[config.mk]
export PLATFORM = asap7
export DESIGN_NAME = fifo_rd_domain_flat
export DESIGN_NICKNAME = d
export VERILOG_FILES = /design/src/rtl/fifo_pkg.sv /design/src/rtl/fifo_rd_domain_if.sv /design/src/rtl/ptr_sync2.sv /design/src/rtl/fifo_rd_domain.sv /design/src/flat_wrapper.sv
export SDC_FILE = /design/constraint.sdc
export NUM_CORES = 1
export LEC_CHECK = 0
export ABC_AREA = 1
export CAP_MARGIN = 5
export CORE_MARGIN = 1.5
export CORE_UTILIZATION = 43
export CORNER = BC
export DETAILED_ROUTE_END_ITERATION = 16
export DONT_BUFFER_PORTS = 1
export PLACE_DENSITY = 0.66
export SETUP_SLACK_MARGIN = 40.0
export SYNTH_ARGS = -nofsm -noshare
export SYNTH_HDL_FRONTEND = slang
export SYNTH_SLANG_ARGS = --single-unit
[constraint.sdc]
# times in ps, capacitances in fF
create_clock -name rclk -period 200 [get_ports rclk]
set_input_delay 30 -clock rclk [delete_from_list [all_inputs] [get_ports rclk]]
set_output_delay 30 -clock rclk [all_outputs]
set_load 2 [all_outputs]
[src/rtl/fifo_pkg.sv]
// Shared FIFO constants and Gray-code helpers used by both clock domains.
package fifo_pkg;

  localparam int unsigned DefaultDsize = 8;
  localparam int unsigned DefaultAsize = 4;

  // Helpers work on 32 bits; callers cast to the pointer width (ASIZE+1 <= 32).
  function automatic logic [31:0] bin2gray(input logic [31:0] b);
    return b ^ (b >> 1);
  endfunction

  function automatic logic [31:0] gray2bin(input logic [31:0] g);
    logic [31:0] b;
    b[31] = g[31];
    for (int i = 30; i >= 0; i--) begin
      b[i] = b[i+1] ^ g[i];
    end
    return b;
  endfunction

endpackage

[src/rtl/fifo_rd_domain_if.sv]
// Read-side bundle: consumer handshake, array read port and cross-domain pointers.
interface fifo_rd_domain_if
  import fifo_pkg::*;
#(
  parameter int unsigned DSIZE = DefaultDsize,
  parameter int unsigned ASIZE = DefaultAsize
);

  logic             rinc;
  logic [ASIZE:0]   wptr;
  logic [DSIZE-1:0] mem_q;
  logic [ASIZE-1:0] raddr;
  logic [ASIZE:0]   rptr;
  logic             rempty;
  logic [DSIZE-1:0] rdata;

  // Environment side: consumer, write domain and storage array.
  modport master (
    output rinc, wptr, mem_q,
    input  raddr, rptr, rempty, rdata
  );

  // Read-domain logic side.
  modport slave (
    input  rinc, wptr, mem_q,
    output raddr, rptr, rempty, rdata
  );

endinterface

[src/rtl/ptr_sync2.sv]
// Two-flop synchronizer for a Gray-coded pointer crossing into the local clock.
module ptr_sync2 #(
  parameter int unsigned Width = 5
) (
  input  logic             clk_i,
  input  logic             rst_ni,
  input  logic [Width-1:0] d_i,
  output logic [Width-1:0] q_o
);

  logic [Width-1:0] q1_q;
  logic [Width-1:0] q2_q;

  // Plain flop chain; no logic between stages so each bit resolves independently.
  always_ff @(posedge clk_i or negedge rst_ni) begin
    if (!rst_ni) begin
      q1_q <= '0;
      q2_q <= '0;
    end else begin
      q1_q <= d_i;
      q2_q <= q1_q;
    end
  end

  assign q_o = q2_q;

endmodule

[src/rtl/fifo_rd_domain.sv]
// Read-clock half of the async FIFO: wptr sync, read pointers, empty flag, read data.
module fifo_rd_domain
  import fifo_pkg::*;
#(
  parameter int unsigned DSIZE = DefaultDsize,
  parameter int unsigned ASIZE = DefaultAsize
) (
  input  logic           rclk,
  input  logic           rrst_n,
  fifo_rd_domain_if.slave bus
);

  logic [ASIZE:0]   rq2_wptr;
  logic [ASIZE:0]   rbin_q;
  logic [ASIZE:0]   rbin_d;
  logic [ASIZE:0]   rgray_d;
  logic [ASIZE:0]   rptr_q;
  logic             rempty_q;
  logic [DSIZE-1:0] rdata_q;
  logic             rd_en;

  ptr_sync2 #(
    .Width (ASIZE + 1)
  ) u_wptr_sync (
    .clk_i  (rclk),
    .rst_ni (rrst_n),
    .d_i    (bus.wptr),
    .q_o    (rq2_wptr)
  );

  // Next read pointer; a request while empty is dropped here.
  always_comb begin
    rd_en   = bus.rinc & ~rempty_q;
    rbin_d  = rbin_q + (ASIZE + 1)'(rd_en);
    rgray_d = (ASIZE + 1)'(bin2gray(32'(rbin_d)));
  end

  // Pointer and empty registers; empty uses the next pointer so the last read sets it.
  always_ff @(posedge rclk or negedge rrst_n) begin
    if (!rrst_n) begin
      rbin_q   <= '0;
      rptr_q   <= '0;
      rempty_q <= 1'b1;
    end else begin
      rbin_q   <= rbin_d;
      rptr_q   <= rgray_d;
      rempty_q <= (rgray_d == rq2_wptr);
    end
  end

  // Capture the word at the pre-increment address on an accepted read.
  always_ff @(posedge rclk or negedge rrst_n) begin
    if (!rrst_n) begin
      rdata_q <= '0;
    end else if (rd_en) begin
      rdata_q <= bus.mem_q;
    end
  end

  assign bus.raddr  = rbin_q[ASIZE-1:0];
  assign bus.rptr   = rptr_q;
  assign bus.rempty = rempty_q;
  assign bus.rdata  = rdata_q;

endmodule

[src/flat_wrapper.sv]
// flat-port wrapper written by rule: the top's interface ports become plain ports
module fifo_rd_domain_flat import fifo_pkg::*;
#(
  parameter int unsigned DSIZE = DefaultDsize,
  parameter int unsigned ASIZE = DefaultAsize
)
  (rclk, rrst_n, bus_rinc, bus_wptr, bus_mem_q, bus_raddr, bus_rptr, bus_rempty, bus_rdata);
  fifo_rd_domain_if #(.DSIZE(DSIZE), .ASIZE(ASIZE)) bus_i ();
  input  logic rclk;
  input  logic rrst_n;
  input wire logic [$bits(bus_i.rinc)-1:0] bus_rinc;
  input wire logic [$bits(bus_i.wptr)-1:0] bus_wptr;
  input wire logic [$bits(bus_i.mem_q)-1:0] bus_mem_q;
  output wire logic [$bits(bus_i.raddr)-1:0] bus_raddr;
  output wire logic [$bits(bus_i.rptr)-1:0] bus_rptr;
  output wire logic [$bits(bus_i.rempty)-1:0] bus_rempty;
  output wire logic [$bits(bus_i.rdata)-1:0] bus_rdata;
  assign bus_i.rinc = bus_rinc;
  assign bus_i.wptr = bus_wptr;
  assign bus_i.mem_q = bus_mem_q;
  assign bus_raddr = bus_i.raddr;
  assign bus_rptr = bus_i.rptr;
  assign bus_rempty = bus_i.rempty;
  assign bus_rdata = bus_i.rdata;
  fifo_rd_domain #(.DSIZE(DSIZE), .ASIZE(ASIZE)) u_core (.rclk(rclk), .rrst_n(rrst_n), .bus(bus_i));
endmodule
==> summary.txt, run 1 <==
Timing
  • # setup viols final: 0
  • Clock skew: between 3 and 4 ps
  • RSZ-0062 raised after global routing: true
  • Slew @ Worst Pin: 89.7 ps
  • Max_slew headroom: 72.0%
  • Final WS setup: 15.9 ps
  • Setup_tns: 0 ps
  • Fin. max-slew vios: 0
  • Fin. Hold Viols: 0
  • Final Cycle Share: 92.0%
  • Final min period: about 180 ps
  • Highest clock rate: 5.43 GHz

Synth
  • Ys async rst share: 100%
  • Mapped Avg Cell Area: 0.163 um^2
  • Cell area after synthesis: a little over 20 um^2
  • Synth Instances: 125
  • Post-synthesis compound-gate area fraction: 13.7%
  • Sequential element share of the synthesized area: 52.0%
  • Top cell type's share of synthesized area: around 52%
  • FF+latch count, synth: 28
  • XOR/XNOR Fraction of Synth Area: between 4 and 5%
  • Most instantiated cells after synthesis: DFFASRHQNx1, INVx1, AND3x1, AO21x1, AOI21x1
  • Netlist cell types: 23
  • Area leader, netlist: DFFASRHQNx1
  • Synth Flop Type: DFFASRHQNx1
  • Area contributors post-synth: DFFASRHQNx1, INVx1, AOI21x1
  • Most common cell in the synthesized netlist: DFFASRHQNx1
  • Post-synthesis simple-gate area fraction: 17.9%
  • Yosys warning total: 1
  • Adder-cell share of the synthesized area: 0%
  • Largest family of logic cells by synthesized area: simple AND/OR/NAND/NOR gates

Worst hold path
  • Worst Hold Class: in -> async

Power
  • Worst VDD drop: 6.11 mV
  • Clock power share: 8.3%
  • Power share of the combinational group: 60.0%
  • Sw Ratio: a little under half
  • Pleak: 11.6 nW
  • Psw: 0.000433 W
  • Pwr dens: 36300 mW/mm^2
  • Int Pwr: between 0.0005 and 0.0006 W
  • Final Power: 0.000941 W
  • Sequential share of power: 31.7%

Placed design
  • Area of placed instances: 22.6 um^2
  • HPWL after DPL: about 250 um
  • Number of port buffers: 0
  • Setup WS pre-CTS: between 10 and 15 ps
  • GP Congestion: 0.510

CTS
  • CTS tree: done
  • CTS sink count: 28
  • Number of H-tree levels: 1
  • TritonCTS Buffers: 3
  • Deepest clock path buffer count: 2
  • Clk slew on worst S/H paths: around 31 ps
  • Clock latency at the later pin of the worst-skew pair: 37 ps
  • Clk Tree Root Cell: BUFx2

Floorplanning
  • Initial Util: 44.1%
  • Die Wd: approximately 9.9 um
  • Ports: 34
  • Core area: between 40 and 50 um^2
  • Die height: 9.89 um
  • FP Rows: 25
  • Die ar.: approximately 98 um^2

Critical path
  • Flop2flop setup slack: 16 ps
  • Worst R2R Path Depth: 8
  • Reg2reg end: u_core.bus.rempty$_DFF_PN1_
  • Crit Path Category: reg -> reg
  • FF-to-FF Start: u_core.bus.rempty$_DFF_PN1_
  • CP arrival: 211 ps
  • Crit path launch type: register
  • Critical path fanouts, max: 5
  • Critical Path Sink Type: register
  • Worst Path Required: 227 ps

Detailed routing
  • Vias per Instance: 5.06
  • Initial DRC count: 37
  • Post-Route WL: roughly 330 um
  • DR WL/cell: 1.36 um
  • Post-route ant nets: 0
  • Via count: 1229
  • First-pass iteration count of the detailed router: 2
  • # DRC: 0

Global routing
  • Global-route wire length before repair: 533 um
  • Largest net degree at the start of global routing: 29
  • GRT overflow: 0
  • Global-route usage over all layers: approximately 4.2%
  • Vias in the first global route: 1166

Final layout
  • Fillers: 249
  • Finished Cell Area: between 20 and 30 um^2
  • Synthesis-to-finish area growth: 27.0%
  • N_diodes: 0
  • Nets: 211
  • Seq. cell area: approximately 11 um^2
  • Final core occ: 56.0%
  • Area of the multi-input gates: ~7.5 um^2
  • Share of cells above drive strength 1: 34.7%

Flow run
  • MaxCap Viol Count: 0

Status
  • Status: finished, final reports clean
[cell type report]
| class | instances | area share, % |
|---|---|---|
| sequential | 28 | 40.9 |
| multi-input combinational | 61 | 28.9 |
| timing repair buffer | 44 | 13.7 |
| tap | 50 | 5.62 |
| inverter | 29 | 5.29 |
| tie | 28 | 4.72 |
| clock buffer | 3 | 0.844 |
[metal layers]
layer  vias up  wire length, um  share of wire (%)  global-route usage, %
M1         479                -                  -                      -
M2         658              106                 32                   7.85
M3          64              171                 52                   9.03
M5           0               27                8.2                   2.13
M7           -                0                  0                      0
M4          28               25                7.6                   1.48
M6           0                0                  0                      0
[layout by cell type (no fill, tap or decap), drive strengths merged]
cell	n
AND3	8
XNOR2	1
XOR2	5
OAI21	7
AOI21	8
NAND3	2
NOR3	1
AO21	8
TIEHI	28
NOR2	9
BUF	47
AOI211	2
DFFASRHQN	28
INV	29
NAND2	10
[state kept, by name (all words and copies together), names as in the netlist]
| signal | cells |
|---|---|
| u_core.bus.rdata | 8 |
| u_core.rbin_q | 5 |
| u_core.u_wptr_sync.q1_q | 5 |
| u_core.u_wptr_sync.q_o | 5 |
| u_core.bus.rptr | 4 |
| u_core.bus.rempty | 1 |
[cell families after synthesis]
family                 after synthesis
buffers and inverters               35
AND/OR/NAND/NOR                     30
flip-flops                          28
AO/OA/AOI/OAI                       25
XOR/XNOR                             6
other                                1
[power by group through the flow]
stage                     Combinational, W  Clock [W]  Sequential, W
after floorplan                   0.000493          0       0.000305
after global placement            0.000488          0       0.000315
after detailed placement          0.000495          0       0.000316
after CTS                         0.000542  0.0000806       0.000300
after global routing              0.000590  0.0000859       0.000301
final                             0.000564  0.0000782       0.000298
[worst max path at each step]
stage / startpoint / end / slack (ps) / cells after the start
2_1_floorplan: u_core.bus.rempty$_DFF_PN1_ / u_core.bus.rempty$_DFF_PN1_ / 17 / 9
3_3_place_gp: u_core.bus.rempty$_DFF_PN1_ / u_core.bus.rempty$_DFF_PN1_ / 17 / 8
3_5_place_dp: u_core.bus.rempty$_DFF_PN1_ / u_core.bus.rempty$_DFF_PN1_ / 15 / 8
4_1_cts: u_core.bus.rempty$_DFF_PN1_ / u_core.bus.rempty$_DFF_PN1_ / 13 / 8
5_1_grt: u_core.bus.rempty$_DFF_PN1_ / u_core.bus.rempty$_DFF_PN1_ / 11 / 8
6_report: u_core.bus.rempty$_DFF_PN1_ / u_core.bus.rempty$_DFF_PN1_ / 16 / 8
[worst max-delay path, cell delays in order (launching register included)]
cell	delay [ps]
DFFASRHQNx1	54
NAND2x2	20
NOR2x2	15
XOR2x2	29
XNOR2x1	20
INVx3	9
NAND2x2	10
NAND3x2	9
NOR2x2	7
[metrics by stage]
| step | instances | hold slack (ps) |
|---|---|---|
| final | 243 | 1.72 |
| after global routing | 243 | 1.54 |
| after CTS | 235 | 0.0525 |
| after detailed placement | 201 | 13.7 |
| after global placement | 201 | 13.8 |
| after floorplan | 152 | 4.21 |
[what timing repair did]
action | in CTS | in global routing
resized for setup | 0 | 0
hold buffers | 28 | 1
hold endpoints to repair | 41 | 4
endpoints found under the setup margin | 4 | 7
pin swaps | 1 | 4
setup buffers | 3 | 7
Note: power is estimated with default switching activity, not from simulation.
==> run 2: changes to the inputs <==
--- a/config.mk
+++ b/config.mk
@@ -9,3 +9,2 @@
 export CAP_MARGIN = 5
-export CORE_MARGIN = 1.5
 export CORE_UTILIZATION = 43
--- a/constraint.sdc
+++ b/constraint.sdc
@@ -4,2 +4,2 @@
 set_output_delay 30 -clock rclk [all_outputs]
-set_load 2 [all_outputs]
+set_load 5 [all_outputs]
==> run 2 against run 1 <==
  * Setup slack improved by 1.2 ps
  * Sequential share of layout area is 0.79 points lower
  * Core utilization up 1.1 points
  * Via count rose by 5.4%
  * Largest cell class unchanged
  * Largest power group unchanged
==> summary.txt, run 2 (same netlist as run 1, synthesis figures left out) <==
Status
  • Status: finished, final reports clean

Global routing
  • GRT overflow: 0 (unchanged)
  • Largest net degree at the start of global routing: 29 (unchanged)
  • Global-route usage over all layers: 5.68% (+1.5 points)
  • Global-route wire length before repair: 560 um (+5.1%)
  • Vias in the first global route: 1275 (+9.3%)

Detailed routing
  • Post-route ant nets: 0 (unchanged)
  • Vias per Instance: 5.26 (+4.1%)
  • Initial DRC count: 38 (+2.7%)
  • # DRC: 0 (unchanged)
  • Via count: 1295 (+5.4%)
  • Post-Route WL: 339 um (+2.7%)
  • First-pass iteration count of the detailed router: 3 (+1)
  • DR WL/cell: 1.38 um (+1.5%)

Placed design
  • GP Congestion: 0.508 (-0.41%)
  • Area of placed instances: 22.7 um^2 (+0.39%)
  • Number of port buffers: 0 (unchanged)
  • HPWL after DPL: 234 um (-6.7%)

Final layout
  • N_diodes: 0 (unchanged)
  • Fillers: 233 (-6.4%)
  • Most common cell after layout, fill and taps aside: BUFx2
  • Commonest non-fill, non-tap cells in the layout: BUFx2, DFFASRHQNx1, TIEHIx1, INVx1, BUFx3
  • Area of the multi-input gates: 7.49 um^2 (unchanged)
  • Share of cells above drive strength 1: 36.2% (+1.5 points)
  • Nets: 213 (+0.95%)
  • Finished Cell Area: 26.4 um^2 (+2.0%)
  • Synthesis-to-finish area growth: 29.5%
  • Seq. cell area: 10.6 um^2 (unchanged)
  • Max reg flops: 8 (unchanged)

CTS
  • Clock latency at the later pin of the worst-skew pair: 38 ps (about the same)
  • Clk slew on worst S/H paths: 34 ps (+3 ps)
  • Clk Tree Root Cell: BUFx2
  • TritonCTS Buffers: 3 (unchanged)
  • CTS sink count: 28 (unchanged)
  • Deepest clock path buffer count: 2 (unchanged)
  • Number of H-tree levels: 1 (unchanged)
  • CTS tree: done

Critical path
  • Crit path launch type: register
  • FF-to-FF Start: u_core.bus.rempty$_DFF_PN1_
  • Critical path's largest stage delay: 54 ps (about the same)
  • CP arrival: 223 ps (+11 ps)
  • Critical Path Sink Type: register
  • Setup crit end: u_core.bus.rempty$_DFF_PN1_
  • Critical path fanouts, max: 6 (+1)
  • Reg2reg end: u_core.bus.rempty$_DFF_PN1_
  • CP cell instances: NAND2x2 -> BUFx6f -> NOR3x2 -> NAND2x2 -> AOI21x1 -> OAI21x1 -> NAND2x1 -> NAND2x2 -> NOR2x2
  • Flop2flop setup slack: 17 ps (about the same)
  • CP dominant cell by count: NAND2x2
  • CP Launch Point: u_core.bus.rempty$_DFF_PN1_
  • Worst R2R Path Depth: 9 (+1)
  • Critical-path top delay cell: DFFASRHQNx1
  • Worst Path Required: 240 ps (+13 ps)
  • Crit Path Category: reg -> reg

Power
  • Sequential share of power: 28.4% (-3.3 points)
  • Clock power share: 10.0% (+1.7 points)
  • Pwr dens: 39700 mW/mm^2 (+9.5%)
  • Power share of the combinational group: 61.6% (+1.6 points)
  • Psw: 0.000502 W (+16%)
  • Pleak: 11.9 nW (+2.6%)
  • Int Pwr: 0.000548 W (+8.0%)
  • Sw Ratio: 47.8% (+1.8 points)
  • Worst VDD drop: 5.74 mV (-6.1%)

Timing
  • Setup_tns: 0 ps (unchanged)
  • Clock skew: 3.65 ps (+0.382 ps)
  • RSZ-0062 raised after global routing: true
  • Final min period: 183 ps (-1.19 ps)
  • Fin. Hold Viols: 0 (unchanged)
  • Highest clock rate: 5.47 GHz (+0.65%)
  • Final Cycle Share: 91.4% (-0.59 points)
  • Max_slew headroom: 72.4% (+0.40 points)
  • Slew @ Worst Pin: 88.4 ps (-1.29 ps)
  • Fin. max-slew vios: 0 (unchanged)
  • # setup viols final: 0 (unchanged)

Floorplanning
  • Die Wd: 8.89 um (-10%)
  • Ports: 34 (unchanged)
  • Die ar.: 79.0 um^2 (-19%)
  • Initial Util: 44.1% (unchanged)
  • FP Rows: 25 (unchanged)
  • Die height: 8.89 um (-10%)
  • Core area: 46.3 um^2 (unchanged)

Flow run
  • MaxCap Viol Count: 0 (unchanged)

Worst hold path
  • Worst Hold Class: in -> async
## run 2: cell type report
class / instances / share of cell area [%]
clock buffers: 4 / 1.49
inverters: 29 / 5.30
repair buffers: 46 / 14.6
flip-flops and latches: 28 / 40.2
tie cells: 28 / 4.63
well taps: 50 / 5.52
multi-input cells: 61 / 28.4
## run 2: worst max-delay path, delay by kind of cell, from the launching register on
kind	cells	cell delay [ps]
AND/OR/NAND/NOR	6	88
AO/OA/AOI/OAI	2	24
flip-flops	1	54
buffers and inverters	1	16
## run 2: worst min path at each step
stage                       from                                   end  slack [ps]
after floorplan           rrst_n           u_core.bus.rempty$_DFF_PN1_           4
after global placement    rrst_n  u_core.u_wptr_sync.q1_q[3]$_DFF_PN0_          14
after detailed placement  rrst_n   u_core.u_wptr_sync.q_o[3]$_DFF_PN0_          14
after CTS                 rrst_n   u_core.u_wptr_sync.q_o[0]$_DFF_PN0_           2
after global routing      rrst_n   u_core.u_wptr_sync.q_o[0]$_DFF_PN0_           1
final                     rrst_n            u_core.rbin_q[2]$_DFF_PN0_           1
## run 2: what timing repair did
action / in CTS / in global routing
endpoints found under the hold margin: 41 / 0
setup buffers: 8 / 0
pin swaps: 1 / 5
hold buffers: 32 / 0
resized for setup: 3 / 2
endpoints found under the setup margin: 10 / 5
## run 2: per-stage QoR
stage	hold slack [ps]	worst slack (ps)	total power (W)	instances	utilization, %
final	1.21	17.1	0.00105	246	57.1
after global routing	1.33	10.3	0.00108	246	57.1
after CTS	1.77	16.7	0.00105	246	57.0
after detailed placement	13.6	13.4	0.000874	202	49.0
after global placement	13.7	16.8	0.000864	202	49.0
after floorplan	4.21	16.8	0.000856	152	-
## run 2: metal layers
layer	GRT usage, %	routed length [um]	up-vias
M7	0	0	-
M3	13.3	184	78
M4	1.80	25	31
M6	0	0	0
M5	2.10	21	0
M2	10.1	108	700
M1	-	-	486
## run 2: power groups by stage
| stage | Sequential [W] | Combinational (W) | Clock [W] |
|---|---|---|---|
| 4_1_cts | 0.000299 | 0.000645 | 0.000107 |
| 3_3_place_gp | 0.000321 | 0.000544 | 0 |
| 3_5_place_dp | 0.000322 | 0.000552 | 0 |
| 5_1_grt | 0.000301 | 0.000671 | 0.000112 |
| 2_1_floorplan | 0.000305 | 0.000551 | 0 |
| 6_report | 0.000298 | 0.000647 | 0.000105 |
==> run 3: changes to the inputs <==
Settings changed: HOLD_SLACK_MARGIN set to 12.0, RECOVER_POWER set to 50.
==> run 3 against run 2 <==
  * Register-to-register slack hardly changed
  * Worst hold slack improved by 13 ps
  * Via count up 2.5%
  * Sequential share of layout area shrank 1.5 points
  * Critical path depth shrank 1
  * Non-clock buffer count grew 14
  * Clock power is essentially flat
  * Critical path type unchanged
  * Setup slack worse by 1.0 ps
  * Core utilization grew 2.2 points
  * Fmax is 0.54% lower
  * Sequential power barely moved
  * Cell count rose by 5.7%
==> summary.txt, run 3 (same netlist as run 1, synthesis figures left out) <==
Critical path
  • CP arrival: 213 ps (-10 ps)
  • CP dominant cell by count: NAND2x2
  • CP Buf/Inv Count: 2 (+1)
  • Crit path launch type: register
  • CP cell instances: NAND2x2 -> BUFx6f -> XOR2x2 -> XNOR2x1 -> INVx3 -> NAND2x2 -> NAND3x2 -> NOR2x2
  • Worst R2R Path Depth: 8 (-1)
  • Flop2flop setup slack: 16 ps (about the same)
  • Crit path max-delay family: flip-flops
  • Critical path fanouts, max: 3 (-3)
  • Worst Path Required: 229 ps (-11 ps)
  • Critical-path top delay cell: DFFASRHQNx1
  • FF-to-FF Start: u_core.bus.rempty$_DFF_PN1_
  • Crit Path Category: reg -> reg
  • Critical Path Sink Type: register
  • Reg2reg end: u_core.bus.rempty$_DFF_PN1_
  • Critical path's largest stage delay: 55 ps (about the same)

Flow run
  • MaxCap Viol Count: 0 (unchanged)

Floorplanning
  • FP Rows: 25 (unchanged)
  • Die Wd: 8.89 um (unchanged)
  • Die height: 8.89 um (unchanged)
  • Initial Util: 44.1% (unchanged)
  • Core area: 46.3 um^2 (unchanged)
  • Ports: 34 (unchanged)
  • Die ar.: 79.0 um^2 (unchanged)

Final layout
  • Seq. cell area: 10.6 um^2 (unchanged)
  • N_diodes: 0 (unchanged)
  • Most common cell after layout, fill and taps aside: BUFx2
  • Synthesis-to-finish area growth: 34.5%
  • Max reg flops: 8 (unchanged)
  • Share of cells above drive strength 1: 40.5% (+4.3 points)
  • Final core occ: 59.3% (+2.2 points)
  • Commonest non-fill, non-tap cells in the layout: BUFx2, DFFASRHQNx1, TIEHIx1, INVx1, BUFx3
  • Nets: 227 (+6.6%)
  • Area of the multi-input gates: 7.49 um^2 (unchanged)
  • Fillers: 224 (-3.9%)

Power
  • Final Power: 0.00107 W (+1.7%)
  • Pleak: 12.5 nW (+5.0%)
  • Worst VDD drop: 5.95 mV (+3.7%)
  • Pwr dens: 38900 mW/mm^2 (-2.1%)

Placed design
  • HPWL after DPL: 234 um (unchanged)
  • Number of port buffers: 0 (unchanged)
  • GP Congestion: 0.508 (unchanged)

CTS
  • Clock latency at the later pin of the worst-skew pair: 39 ps (about the same)
  • CTS sink count: 28 (unchanged)
  • Clk Tree Root Cell: BUFx2
  • Number of H-tree levels: 1 (unchanged)
  • CTS tree: done
  • Deepest clock path buffer count: 2 (unchanged)
  • Clk slew on worst S/H paths: 34 ps (about the same)
  • TritonCTS Buffers: 3 (unchanged)

Timing
  • Fin. max-slew vios: 0 (unchanged)
  • Max_slew headroom: 72.4% (about the same)
  • Final min period: 184 ps (+0.996 ps)
  • RSZ-0062 raised after global routing: true
  • # setup viols final: 0 (unchanged)
  • Highest clock rate: 5.44 GHz (-0.54%)
  • Fin. Hold Viols: 0 (unchanged)
  • Setup_tns: 0 ps (unchanged)
  • Slew @ Worst Pin: 88.3 ps (-0.128 ps)
  • Clock skew: 3.61 ps (-0.0408 ps)
  • Final Cycle Share: 91.9% (+0.50 points)

Detailed routing
  • Post-route ant nets: 0 (unchanged)
  • Via count: 1327 (+2.5%)
  • Initial DRC count: 33 (-13%)
  • Post-Route WL: 347 um (+2.4%)
  • # DRC: 0 (unchanged)
  • Vias per Instance: 5.10 (-3.0%)
  • First-pass iteration count of the detailed router: 3 (unchanged)
  • DR WL/cell: 1.33 um (-3.2%)

Global routing
  • Global-route usage over all layers: 5.87% (+0.18 points)
  • GRT overflow: 0 (unchanged)
  • Largest net degree at the start of global routing: 29 (unchanged)
  • Vias in the first global route: 1330 (+4.3%)
  • Global-route wire length before repair: 577 um (+3.0%)

Worst hold path
  • Worst Hold Class: in -> async

Status
  • Status: finished, final reports clean
-- run 3: layout make-up --
type	count	share of cell area, %
clock buffer	4	1.43
tap	50	5.31
inverter	29	5.10
timing repair buffer	60	17.7
multi-input combinational	61	27.3
sequential	28	38.7
tie	28	4.46
-- run 3: per-stage QoR --
stage,instances,hold WS (ps),cell area [um^2],worst slack [ps]
floorplan,152,4.21,21.7,16.8
global placement,202,13.7,22.7,16.8
detailed placement,202,13.6,22.7,13.4
CTS,260,13.9,27.4,16.7
global route,260,14.1,27.5,10.4
finish,260,13.7,27.5,16.1
-- run 3: routing by layer --
metal / routed length, um / track usage [%] / up-vias
M7: 0 / 0 / -
M3: 190 / 13.8 / 86
M2: 107 / 10.5 / 698
M4: 27 / 1.74 / 29
M1: - / - / 514
M5: 23 / 2.27 / 0
M6: 0 / 0 / 0
-- run 3: worst reg2reg max path: stages (launching register included) --
cell and delay (ps):
DFFASRHQNx1 55, NAND2x2 19, BUFx6f 16, XOR2x2 26
XNOR2x1 21, INVx3 10, NAND2x2 11, NAND3x2 10
NOR2x2 7
-- run 3: report_power, final --
| group | internal [W] | total (W) | leakage (nW) | switching (W) |
|---|---|---|---|---|
| clock network | 0.0000432 | 0.000105 | 0.283 | 0.0000617 |
| logic | 0.000251 | 0.000665 | 8.90 | 0.000414 |
| registers | 0.000267 | 0.000298 | 3.30 | 0.0000311 |
| total | 0.000562 | 0.00107 | 12.5 | 0.000507 |
-- run 3: worst max path at each step --
stage	startpoint	endpoint	slack, ps	cells after the start
6_report	u_core.bus.rempty$_DFF_PN1_	u_core.bus.rempty$_DFF_PN1_	16	8
5_1_grt	u_core.bus.rempty$_DFF_PN1_	u_core.bus.rempty$_DFF_PN1_	10	9
4_1_cts	u_core.bus.rempty$_DFF_PN1_	u_core.bus.rempty$_DFF_PN1_	17	8
3_5_place_dp	u_core.bus.rempty$_DFF_PN1_	u_core.bus.rempty$_DFF_PN1_	13	8
3_3_place_gp	u_core.bus.rempty$_DFF_PN1_	u_core.bus.rempty$_DFF_PN1_	17	8
2_1_floorplan	u_core.bus.rempty$_DFF_PN1_	u_core.bus.rempty$_DFF_PN1_	17	9
-- run 3: timing repair --
| item | in CTS | in global routing |
|---|---|---|
| setup endpoints to repair | 10 | 5 |
| endpoints found under the hold margin | 41 | 0 |
| setup buffers | 8 | 0 |
| pin swaps | 1 | 5 |
| hold buffers | 46 | 0 |
| gates resized for setup | 3 | 2 |
